**config.mk**
```make
export PLATFORM = ihp-sg13g2
export DESIGN_NAME = l2_message_responder
export DESIGN_NICKNAME = d
export VERILOG_FILES = /design/src/rtl/l2_message_responder.sv
export SDC_FILE = /design/constraint.sdc
export NUM_CORES = 1
export LEC_CHECK = 0
export BUFFER_PORTS_ARGS = -buffer_cell sg13g2_buf_2
export CORE_MARGIN = 25
export CORE_UTILIZATION = 52
export CTS_CLUSTER_SIZE = 7
export DETAILED_ROUTE_END_ITERATION = 6
export GPL_TIMING_DRIVEN = 0
export PLACE_DENSITY = 0.79
export SETUP_SLACK_MARGIN = 0.4
export SLEW_MARGIN = 20
export SYNTH_ARGS = -nofsm -noshare
export SYNTH_HDL_FRONTEND = slang
export SYNTH_SLANG_ARGS = --single-unit
```
**constraint.sdc**
```tcl
create_clock -name clk -period 6.55 [get_ports clk]
set_input_delay 1.31 -clock clk [delete_from_list [all_inputs] [get_ports clk]]
set_output_delay 1.31 -clock clk [all_outputs]
set_load 0.005 [all_outputs]
```
**src/rtl/l2_message_responder.sv**
```systemverilog
// L2-side endpoint for the L1->L2 message bus: buffers messages in a FIFO,
// counts them per command and answers each one, delaying reads by a latency.
module l2_message_responder #(
  parameter int DEPTH        = 4,
  parameter int READ_LATENCY = 8
) (
  input  logic        clk,
  input  logic        rst,
  input  logic        msg_valid,
  input  logic [61:0] msg,
  output logic        msg_ready,
  output logic        resp_valid,
  output logic [1:0]  resp_cmd,
  output logic [59:0] resp_address,
  output logic        resp_owned,
  input  logic        resp_ready,
  output logic        busy,
  output logic [63:0] cnt_return,
  output logic [63:0] cnt_write,
  output logic [63:0] cnt_read,
  output logic [63:0] cnt_rfo
);

  localparam int AW = (DEPTH > 1) ? $clog2(DEPTH) : 1;
  localparam int CW = AW + 1;
  localparam int LW = $clog2(READ_LATENCY) + 1;

  localparam logic [CW-1:0] FULL_CNT = CW'(DEPTH);
  localparam logic [LW-1:0] LAT_INIT = LW'(READ_LATENCY - 1);

  typedef enum logic [1:0] {
    IDLE = 2'd0,
    WAIT = 2'd1,
    RESP = 2'd2
  } state_t;

  state_t state;
  state_t state_n;

  logic [61:0]   mem [DEPTH];
  logic [AW-1:0] wr_ptr;
  logic [AW-1:0] rd_ptr;
  logic [CW-1:0] count;

  logic [1:0]    cur_cmd;
  logic [59:0]   cur_addr;
  logic [LW-1:0] lat;

  logic          empty;
  logic          push;
  logic          pop;
  logic [61:0]   head;
  logic [1:0]    head_cmd;
  logic [59:0]   head_addr;
  logic [3:0]    cmd_hot;

  assign empty     = (count == '0);
  assign msg_ready = (count != FULL_CNT);
  assign push      = msg_valid && msg_ready;
  assign head      = mem[rd_ptr];
  assign head_cmd  = head[1:0];
  assign head_addr = head[61:2];
  assign cmd_hot   = 4'b0001 << head_cmd;

  // State register
  always_ff @(posedge clk or posedge rst) begin
    if (rst) begin
      state <= IDLE;
    end else begin
      state <= state_n;
    end
  end

  // Next-state logic
  always_comb begin
    state_n = state;
    unique case (state)
      IDLE: begin
        if (!empty) begin
          state_n = head_cmd[1] ? WAIT : RESP;
        end
      end
      WAIT: begin
        if (lat == '0) begin
          state_n = RESP;
        end
      end
      RESP: begin
        if (resp_ready) begin
          state_n = IDLE;
        end
      end
      default: state_n = IDLE;
    endcase
  end

  // Output logic
  always_comb begin
    pop        = 1'b0;
    resp_valid = 1'b0;
    unique case (state)
      IDLE:    pop = !empty;
      RESP:    resp_valid = 1'b1;
      default: begin end
    endcase
  end

  assign resp_cmd     = cur_cmd;
  assign resp_address = cur_addr;
  assign resp_owned   = resp_valid && (cur_cmd == 2'd3);
  assign busy         = !empty || (state != IDLE);

  // Storage array needs no reset; occupancy is tracked by count
  always_ff @(posedge clk) begin
    if (push) begin
      mem[wr_ptr] <= msg;
    end
  end

  always_ff @(posedge clk or posedge rst) begin
    if (rst) begin
      wr_ptr <= '0;
      rd_ptr <= '0;
      count  <= '0;
    end else begin
      if (push) begin
        wr_ptr <= wr_ptr + 1'b1;
      end
      if (pop) begin
        rd_ptr <= rd_ptr + 1'b1;
      end
      unique case ({push, pop})
        2'b10:   count <= count + 1'b1;
        2'b01:   count <= count - 1'b1;
        default: begin end
      endcase
    end
  end

  always_ff @(posedge clk or posedge rst) begin
    if (rst) begin
      cur_cmd  <= '0;
      cur_addr <= '0;
      lat      <= '0;
    end else begin
      if (pop) begin
        cur_cmd  <= head_cmd;
        cur_addr <= head_addr;
        lat      <= LAT_INIT;
      end else if (state == WAIT && lat != '0) begin
        lat <= lat - 1'b1;
      end
    end
  end

  always_ff @(posedge clk or posedge rst) begin
    if (rst) begin
      cnt_return <= '0;
      cnt_write  <= '0;
      cnt_read   <= '0;
      cnt_rfo    <= '0;
    end else if (pop) begin
      unique case (1'b1)
        cmd_hot[0]: cnt_return <= cnt_return + 64'd1;
        cmd_hot[1]: cnt_write  <= cnt_write + 64'd1;
        cmd_hot[2]: cnt_read   <= cnt_read + 64'd1;
        cmd_hot[3]: cnt_rfo    <= cnt_rfo + 64'd1;
        default:    begin end
      endcase
    end
  end

endmodule
```
After elaboration in Yosys (flattened, before gate mapping)
Memory sizes are Yosys's and may differ from the RTL's.
Index checks and enable logic that the tools add are counted.
Storage, ports and cells
  register bits after elaboration: 331
  bits in writable memories: 248
  bits of input ports: 66
  output and inout bits: 322
  logic and storage cells: 60
  memories: 1
Operators by class
  add/sub/neg operators: 9
  equality and inequality tests: 9
  shift-type cells: 1
  multiplexer cells: 12
  reductions and logical operators: 17
Memory list
  mem: words 4, width 62, read ports 1, clocked after Yosys merged registers in 0, write ports 1, RTL line 40  | logic [61:0] mem [DEPTH];
Operator list (count)
  $add 64x1->64 const B: 4
  $mux 2: 4
  $mux 4: 2
  $reduce_and 2->1: 4
  $eq 2x2->1 const B: 3
  $ne 2x2->1 const B: 3
  $pmux 2 s3: 1
  $pmux 3 s2: 1
  $reduce_bool 2->1: 3
  $add 2x1->2 const B: 2
  $eq 2x1->1 const B: 2
  $logic_not 4->1: 1
  $mux 1: 4
  $reduce_bool 4->1: 1
  $shl 1x2->4 const A: 1
  $sub 4x1->4 const B: 1
  $add 3x1->3 const B: 1
  $logic_and 1x1->1: 3
  $logic_not 3->1: 1
  $ne 3x3->1 const B: 1
  $reduce_and 3->1: 1
  $sub 3x1->3 const B: 1
  $logic_not 2->1: 1
  $logic_not 1->1: 1
  $logic_or 1x1->1: 1

Longest topological paths before layout
Gate-level depths: netlist (run 1).
  depth after elaboration: 5
  depth in mapped cells: 10
  mapped depth without buffers: 5

Worst setup path after synthesis (run 1)
Ideal clock, no wire load.
  path type: input to register
  from: input msg_valid
  to: memory mem[0][10]
  library setup time: 0.122 ns
  arrival time: 2.095 ns
  data required time: 6.428 ns
  setup slack: 4.334 ns
  cell stages on the path: 8
  buffers on the path: 3
  cell sequence: inv_1 > a21oi_1 > buf_2 > inv_1 > nor3_1 > buf_1 > buf_2 > mux2_1
Between the ends
  cells in the longest elaborated chain, start to end: 3
Ends and longest elaborated chain
  start: declaration: RTL line 9  | input logic msg_valid,
  $logic_and 1x1->1: RTL line 59  | assign push = msg_valid && msg_ready;
  $mux 1: RTL line 115  | if (push) begin
  $mux 1 (implied by the code): RTL line 116  | mem[wr_ptr] <= msg;
  end: declaration: RTL line 40
Every way passes these cells.

Worst setup path after layout (run 1)
  from: input msg_valid
  to: memory mem[0][25]
Same word-level chain as after synthesis.

==> flow_metrics.env, run 1 <==
export IMPL_worstReg2RegEnd="cnt_rfo[51]"
export IMPL_postRouteAntennaNets=0
export IMPL_start_util_pct=52.7
export IMPL_dp_cells=2713
export IMPL_synth_seq_cells=579
export IMPL_drt_iter0_drc=958
export IMPL_gr_total_overflow=0
export IMPL_yosys_warnings=1
export IMPL_min_to="cnt_rfo[63]"
export IMPL_hold_path_class="reg -> reg"
export IMPL_synth_cells=1947
export IMPL_metal3WireLength_um=51800
export IMPL_critical_path_arrival_ns=2.71
export IMPL_crit_path_start_kind="input pin"
export IMPL_min_period_over_period_pct=38.1
export IMPL_synth_avg_cell_area_sq_um=24.4
export IMPL_die_y_um=352
export IMPL_max_freq_mhz=400
export IMPL_ctsResizeCount=0
export IMPL_status="complete, but fails checks"
export IMPL_viasPerCell=6.15
export IMPL_antenna_found_initial=0
export IMPL_grt_pass1_wl_um=148000
export IMPL_cts_tree="built"
export IMPL_firstDrtPassIters=5
export IMPL_worst_pin_slew_ns=0.472
export IMPL_fin_skew_ns=0.00892
export IMPL_area_growth_syn_to_layout_pct=24.0
export IMPL_nWellTaps=0
export IMPL_ys_seq_area_share_pct=59.8
export IMPL_topRoutingLayerUsed="Metal5"
export IMPL_required_ns=6.77
export IMPL_drv_slew=0
export IMPL_min_period_ns=2.50
export IMPL_setup_tns_ns=0
export IMPL_reg2reg_slack_ns=4.19
export IMPL_grt_total_usage_pct=10.5
export IMPL_rr_startpoint="rd_ptr[1]"
export IMPL_metal4_length_um=1950
export IMPL_utilization_pct=65.4
export IMPL_cp_max_fo=8
export IMPL_die_w_um=352
export IMPL_hpwl_um=78600
export IMPL_drive_gt1_share_pct=21.8
export IMPL_gp_congestion=0.590
export IMPL_cts_clk_slew_worst_paths_ns=0.02
export IMPL_stdcell_count=2827
export IMPL_min_from="cnt_rfo[63]"
export IMPL_rows=79
export IMPL_finalHoldViolCount=0
export IMPL_wl_metal2_um=48500
export IMPL_postCtsSetupRepairBufs=0
export IMPL_drv_fanout=1
export IMPL_crit_type="in -> reg"
export IMPL_htree_levels=4
export IMPL_worstSetupEndpointType="flop"
export IMPL_clock_latency_ns=0.34
export IMPL_syn_area_sq_um=47400
export IMPL_p_leak_uw=2.45
export IMPL_grt_start_max_net_pins=17
export IMPL_setup_viol=0
export IMPL_regArea_sq_um=28400
export IMPL_worstRegToRegCells=13
export IMPL_routedWlPerCell_um=36.2
export IMPL_vias=17400
export IMPL_grt_pass1_vias=18500
export IMPL_cts_root_buf="buf_16"
export IMPL_portBuffers=387
export IMPL_hold_buffers=0
export IMPL_power_uw=12800
export IMPL_n_fill_cell=3895
export IMPL_maxCapViolCount=0
export IMPL_final_nets=2881
export IMPL_cts_buffers=100
export IMPL_multi_input_area_sq_um=17200
export IMPL_diodes=0
export IMPL_synth_cell_types=33
export IMPL_dieArea_sq_um=124000
export IMPL_clk_path_buf_depth=3
export IMPL_hold_depth=1
export IMPL_wirelength_um=102000
export IMPL_io_pins=388
export IMPL_rsz0062_at_grt="no"
export IMPL_core_sq_um=90000
export IMPL_powerDensity_nw_per_um2=218
export IMPL_synth_ff_type="dfrbpq_1"
export IMPL_clock_sinks=579
export IMPL_drc_errors=0
export IMPL_violations="max-fanout violations"
export IMPL_irDropWorstVdd_mv=5.07
export IMPL_max_slew_margin_pct=81.2
[cells in the final DEF (no fill, tap or decap), types with 52 or more instances in the layout]
| cell type | netlist | layout |
|---|---|---|
| buf_16 | 2 | 115 |
| xnor2_1 | 212 | 212 |
| dfrbpq_1 | 579 | 579 |
| buf_2 | 56 | 443 |
| mux4_1 | 62 | 62 |
| xor2_1 | 52 | 52 |
| nand3_1 | 98 | 98 |
| buf_1 | 95 | 227 |
| nand4_1 | 108 | 108 |
| nand2_1 | 86 | 86 |
| mux2_1 | 309 | 309 |
| tiehi | 1 | 248 |
[cell families (layout without fill, tap and decap cells)]
family                 count (synthesis)  after routing  share of synthesized area [%]
multiplexers                         371            371                           16.8
AO/OA/AOI/OAI                         12             12                          0.237
buffers and inverters                210            843                           4.04
XOR/XNOR                             264            264                           8.08
AND/OR/NAND/NOR                      510            510                           11.0
flip-flops                           579            579                           59.8
other                                  1            248                         0.0153
[through the flow]
step	cell area, sq um	hold slack, ns	setup slack [ns]
after detailed placement	53700	0.266	3.72
after floorplan	49200	0.262	2.22
final	58800	0.277	4.05
after global routing	58800	0.290	3.97
after global placement	52700	0.266	0.828
after CTS	58800	0.277	4.08
[registers in the layout, summed over array words and instances, names as in the netlist]
register	flops
resp_cmd	2
state	2
mem	248
cnt_rfo	64
rd_ptr	2
cnt_read	64
cnt_write	64
wr_ptr	2
count	3
cnt_return	64
resp_address	60
lat	4
[synth_stat cells (all sizes together), types with 6 or more instances]
cell    instances  area share, %
xor2           52            1.6
nor4           40            1.4
mux2          309             12
mux4           62            5.0
nand3          98            1.9
or2             7           0.13
inv            29           0.33
nand4         108            2.5
nor2           29           0.45
dfrbpq        579             60
or4             6           0.18
nor3           27           0.59
and2           46           0.88
and3           23           0.62
xnor2         212            6.5
o21ai           7           0.13
nand2          86            1.3
buf           181            3.7
and4           25           0.76
[per-layer routing]
metal,GRT usage (%),vias up
Metal5,0,-
Metal1,-,8905
Metal2,23.3,8160
Metal4,0.0308,2
Metal3,18.9,305
[layout make-up]
cell class	instances	share of cell area, %
Timing Repair Buffer	519	7.60
Multi-Input combinational cell	1157	29.2
Tie cell	248	3.06
Clock buffer	113	8.71
Sequential cell	579	48.2
Inverter	29	0.271
Clock inverter	1	0.0123
Buffer	181	2.99
[report_power, final]
part           internal (uW)  switching, uW  total, uW
clock                   2500           1140       3640
sequential              6260            384       6640
combinational           1520           1020       2540
[critical path, cell delays in order]
cell     delay, ns
buf_2         0.07
inv_1         0.03
a21oi_1       0.07
buf_2         0.15
inv_1         0.05
nor3_1        0.08
buf_1         0.25
buf_2         0.18
buf_1         0.28
mux2_1        0.23
[worst max path at each step]
stage                     startpoint                to  slack, ns
final                      msg_valid        mem[0][25]       4.05
after global routing       msg_valid        mem[0][18]       3.97
after CTS                  msg_valid        mem[0][18]       4.08
after detailed placement   msg_valid        mem[0][33]       3.72
after global placement           rst  resp_address[44]       0.83
after floorplan                  rst       cnt_read[0]       2.22
Note: power is estimated with default switching activity, not from simulation.
==> inputs of run 2 (changes only) <==
--- a/config.mk
+++ b/config.mk
@@ -5,6 +5,7 @@
 export SDC_FILE = /design/constraint.sdc
 export NUM_CORES = 1
 export LEC_CHECK = 0
+export ABC_AREA = 1
 export BUFFER_PORTS_ARGS = -buffer_cell sg13g2_buf_2
 export CORE_MARGIN = 25
 export CORE_UTILIZATION = 52
==> constraint.sdc (replaced) <==
create_clock -name clk -period 2.09 [get_ports clk]
set_input_delay 0.418 -clock clk [delete_from_list [all_inputs] [get_ports clk]]
set_output_delay 0.418 -clock clk [all_outputs]
set_load 0.005 [all_outputs]
==> flow_metrics.env, run 2 <==
export IMPL_status="complete, but fails checks"
export IMPL_violations="max-fanout violations"
export IMPL_drive_gt1_share_pct=23.1
export IMPL_die_y_um=352
export IMPL_metal3WireLength_um=55800
export IMPL_ys_seq_area_share_pct=60.0
export IMPL_combPwrFrac_pct=22.2
export IMPL_hold_buffers=0
export IMPL_yosys_warnings=1
export IMPL_crit_top_cell="nand3_1"
export IMPL_synth_cells=2683
export IMPL_grt_pass1_vias=22100
export IMPL_wl_metal2_um=57000
export IMPL_synth_avg_cell_area_sq_um=17.6
export IMPL_cts_clk_slew_worst_paths_ns=0.02
export IMPL_clock_latency_ns=0.34
export IMPL_hold_path_class="reg -> reg"
export IMPL_drt_iter0_drc=1283
export IMPL_worstReg2RegEnd="cnt_read[63]"
export IMPL_synth_cell_types=33
export IMPL_min_period_over_period_pct=92.2
export IMPL_reg2reg_slack_ns=0.16
export IMPL_area_growth_syn_to_layout_pct=32.5
export IMPL_final_common_cell="dfrbpq_1"
export IMPL_firstDrtPassIters=5
export IMPL_power_share_clock_pct=28.1
export IMPL_setup_viol=0
export IMPL_syn_area_sq_um=47300
export IMPL_fin_area_sq_um=62600
export IMPL_rows=79
export IMPL_synth_area_leaders="dfrbpq_1 60%, o21ai_1 8.4%, nand2_1 6.0%, xnor2_1 4.7%, inv_1 3.3%"
export IMPL_worst_pin_slew_ns=0.309
export IMPL_rsz0062_at_grt="yes"
export IMPL_cp_max_fo=3
export IMPL_seq_power_share_pct=49.8
export IMPL_cts_tree="built"
export IMPL_final_nets=3911
export IMPL_setup_ws_ns=0.162
export IMPL_crit_type="reg -> reg"
export IMPL_switchingPower_uw=9810
export IMPL_viasPerCell=5.81
export IMPL_metal4_length_um=4910
export IMPL_vias=22400
export IMPL_start_util_pct=52.6
export IMPL_pre_cts_ws_ns=-0.331
export IMPL_yosys_top_cells_count="579 x dfrbpq_1, 436 x o21ai_1, 392 x nand2_1"
export IMPL_grt_start_max_net_pins=17
export IMPL_yosysTopAreaCellShare_pct=60.0
export IMPL_routedWlPerCell_um=30.6
export IMPL_required_ns=2.30
export IMPL_largest_register_ffs=248
export IMPL_grt_pass1_wl_um=164000
export IMPL_hpwl_um=82900
export IMPL_utilization_pct=69.7
export IMPL_internal_power_uw=31000
export IMPL_irDropWorstVdd_mv=27.6
export IMPL_critical_path_arrival_ns=2.14
export IMPL_placed_area_sq_um=53800
export IMPL_drv_fanout=1
export IMPL_p_leak_uw=2.22
export IMPL_gr_total_overflow=0
export IMPL_cts_buffers=100
export IMPL_n_fill_cell=3848
export IMPL_worstRegToRegCells=13
export IMPL_cts_root_buf="buf_16"
export IMPL_crit_buf_inv=2
export IMPL_antenna_found_initial=0
export IMPL_hold_depth=1
export IMPL_dieArea_sq_um=124000
export IMPL_wirelength_um=118000
export IMPL_clock_sinks=579
export IMPL_crit_path_start_kind="flop"
export IMPL_synth_most_common_cell="dfrbpq_1"
export IMPL_slowest_delay_ns=0.24
export IMPL_nWellTaps=0
export IMPL_postRouteAntennaNets=0
export IMPL_crit_chain="inv_1 > nor3_1 > nand2_1 > nor2_1 > nand3_1 > nor2_1 > nand2_2 > nor3_2 > nand3_1 > buf_2 > nor3_2 > nand3_1 > xnor2_1"
export IMPL_htree_levels=4
export IMPL_synth_seq_cells=579
export IMPL_diodes=0
export IMPL_clk_path_buf_depth=3
export IMPL_die_w_um=352
export IMPL_min_period_ns=1.93
export IMPL_rr_startpoint="cnt_read[50]"
export IMPL_regMostFlops="mem"
export IMPL_io_pins=388
export IMPL_drv_slew=0
export IMPL_synth_ff_type="dfrbpq_1"
export IMPL_fin_skew_ns=0.0147
export IMPL_swShare_pct=24.1
export IMPL_min_to="cnt_return[31]"
export IMPL_finalHoldViolCount=0
export IMPL_drc_errors=0
export IMPL_final_cell_mix="571 x dfrbpq_1, 477 x buf_2, 436 x o21ai_1, 427 x buf_1, 350 x nand2_1"
export IMPL_max_slew_margin_pct=87.7
export IMPL_portBuffers=387
export IMPL_grt_total_usage_pct=11.5
export IMPL_min_from="cnt_return[31]"
export IMPL_yosysTopAreaCell="dfrbpq_1"
export IMPL_max_freq_mhz=519
export IMPL_gp_congestion=0.619
export IMPL_slowest_stage="nor3_1"
export IMPL_core_sq_um=89900
export IMPL_worstSetupEndpointType="flop"
export IMPL_cpLargestDelayFamily="simple AND/OR/NAND/NOR gates"
export IMPL_powerDensity_nw_per_um2=651
export IMPL_maxCapViolCount=0
-- run 2: routing by layer --
layer,vias up,share of wire (%),GRT usage [%]
Metal5,-,0.17,0
Metal2,10400,48,26.1
Metal4,27,4.2,0.203
Metal3,766,47,20.2
Metal1,11200,-,-
-- run 2: worst max path at each step --
| stage | slack, ns | startpoint | cells past startpoint | to |
|---|---|---|---|---|
| floorplan | 0.49 | cnt_rfo[0] | 14 | cnt_rfo[57] |
| global route | 0.03 | cnt_read[50] | 14 | cnt_read[62] |
| finish | 0.16 | cnt_read[50] | 13 | cnt_read[63] |
| global placement | 0.01 | count[0] | 9 | mem[1][15] |
| detailed placement | -0.33 | rd_ptr[0] | 17 | cnt_read[63] |
| CTS | 0.22 | rd_ptr[0] | 16 | cnt_read[63] |
-- run 2: layout make-up --
cell class,count,area (sq um),area share (%)
inverter,296,1750,2.79
clock inverter,1,7.26,0.0116
timing repair buffer,813,7450,11.9
clock buffer,113,5130,8.18
tie,248,1800,2.87
multi-input combinational,1650,16600,26.6
buffer,157,1480,2.37
sequential,579,28400,45.3
-- run 2: through the flow --
stage	power [uW]	TNS [ns]	hold WS, ns	std cells
6_report	40800	0	0.281	3857
5_1_grt	42300	0	0.252	3857
4_1_cts	40200	0	0.254	3756
3_5_place_dp	28100	-43.09	0.277	3478
3_3_place_gp	27300	0	0.269	3317
2_1_floorplan	24800	0	0.264	2930
-- run 2: repair_timing --
action	CTS	global route
resized for setup	212	160
setup buffers	164	101
endpoints found under the setup margin	525	427
cloned	0	0
pin swaps	74	102
-- run 2: power groups by stage --
stage	Combinational, uW	Sequential, uW	Clock [uW]
2_1_floorplan	4730	20100	0
3_3_place_gp	7040	20300	0
3_5_place_dp	7740	20300	0
4_1_cts	8530	20300	11400
5_1_grt	9930	20500	11900
6_report	9030	20300	11400
-- run 2: logic make-up (layout without fill, tap and decap cells) --
family,count (synthesis),count (layout),share of synthesized area [%]
AND/OR/NAND/NOR,831,831,14.6
multiplexers,61,61,2.34
other,1,248,0.0154
buffers and inverters,453,1380,6.20
flip-flops,579,579,60.0
AO/OA/AOI/OAI,559,559,10.8
XOR/XNOR,199,199,6.11
-- run 2: worst register-to-register path: cells and delay by family (launching register included) --
kind | cells | stage delay [ns]
xor+xnor | 1 | 0.12
simple gates | 10 | 1.27
buf+inv | 2 | 0.17
flops | 1 | 0.22
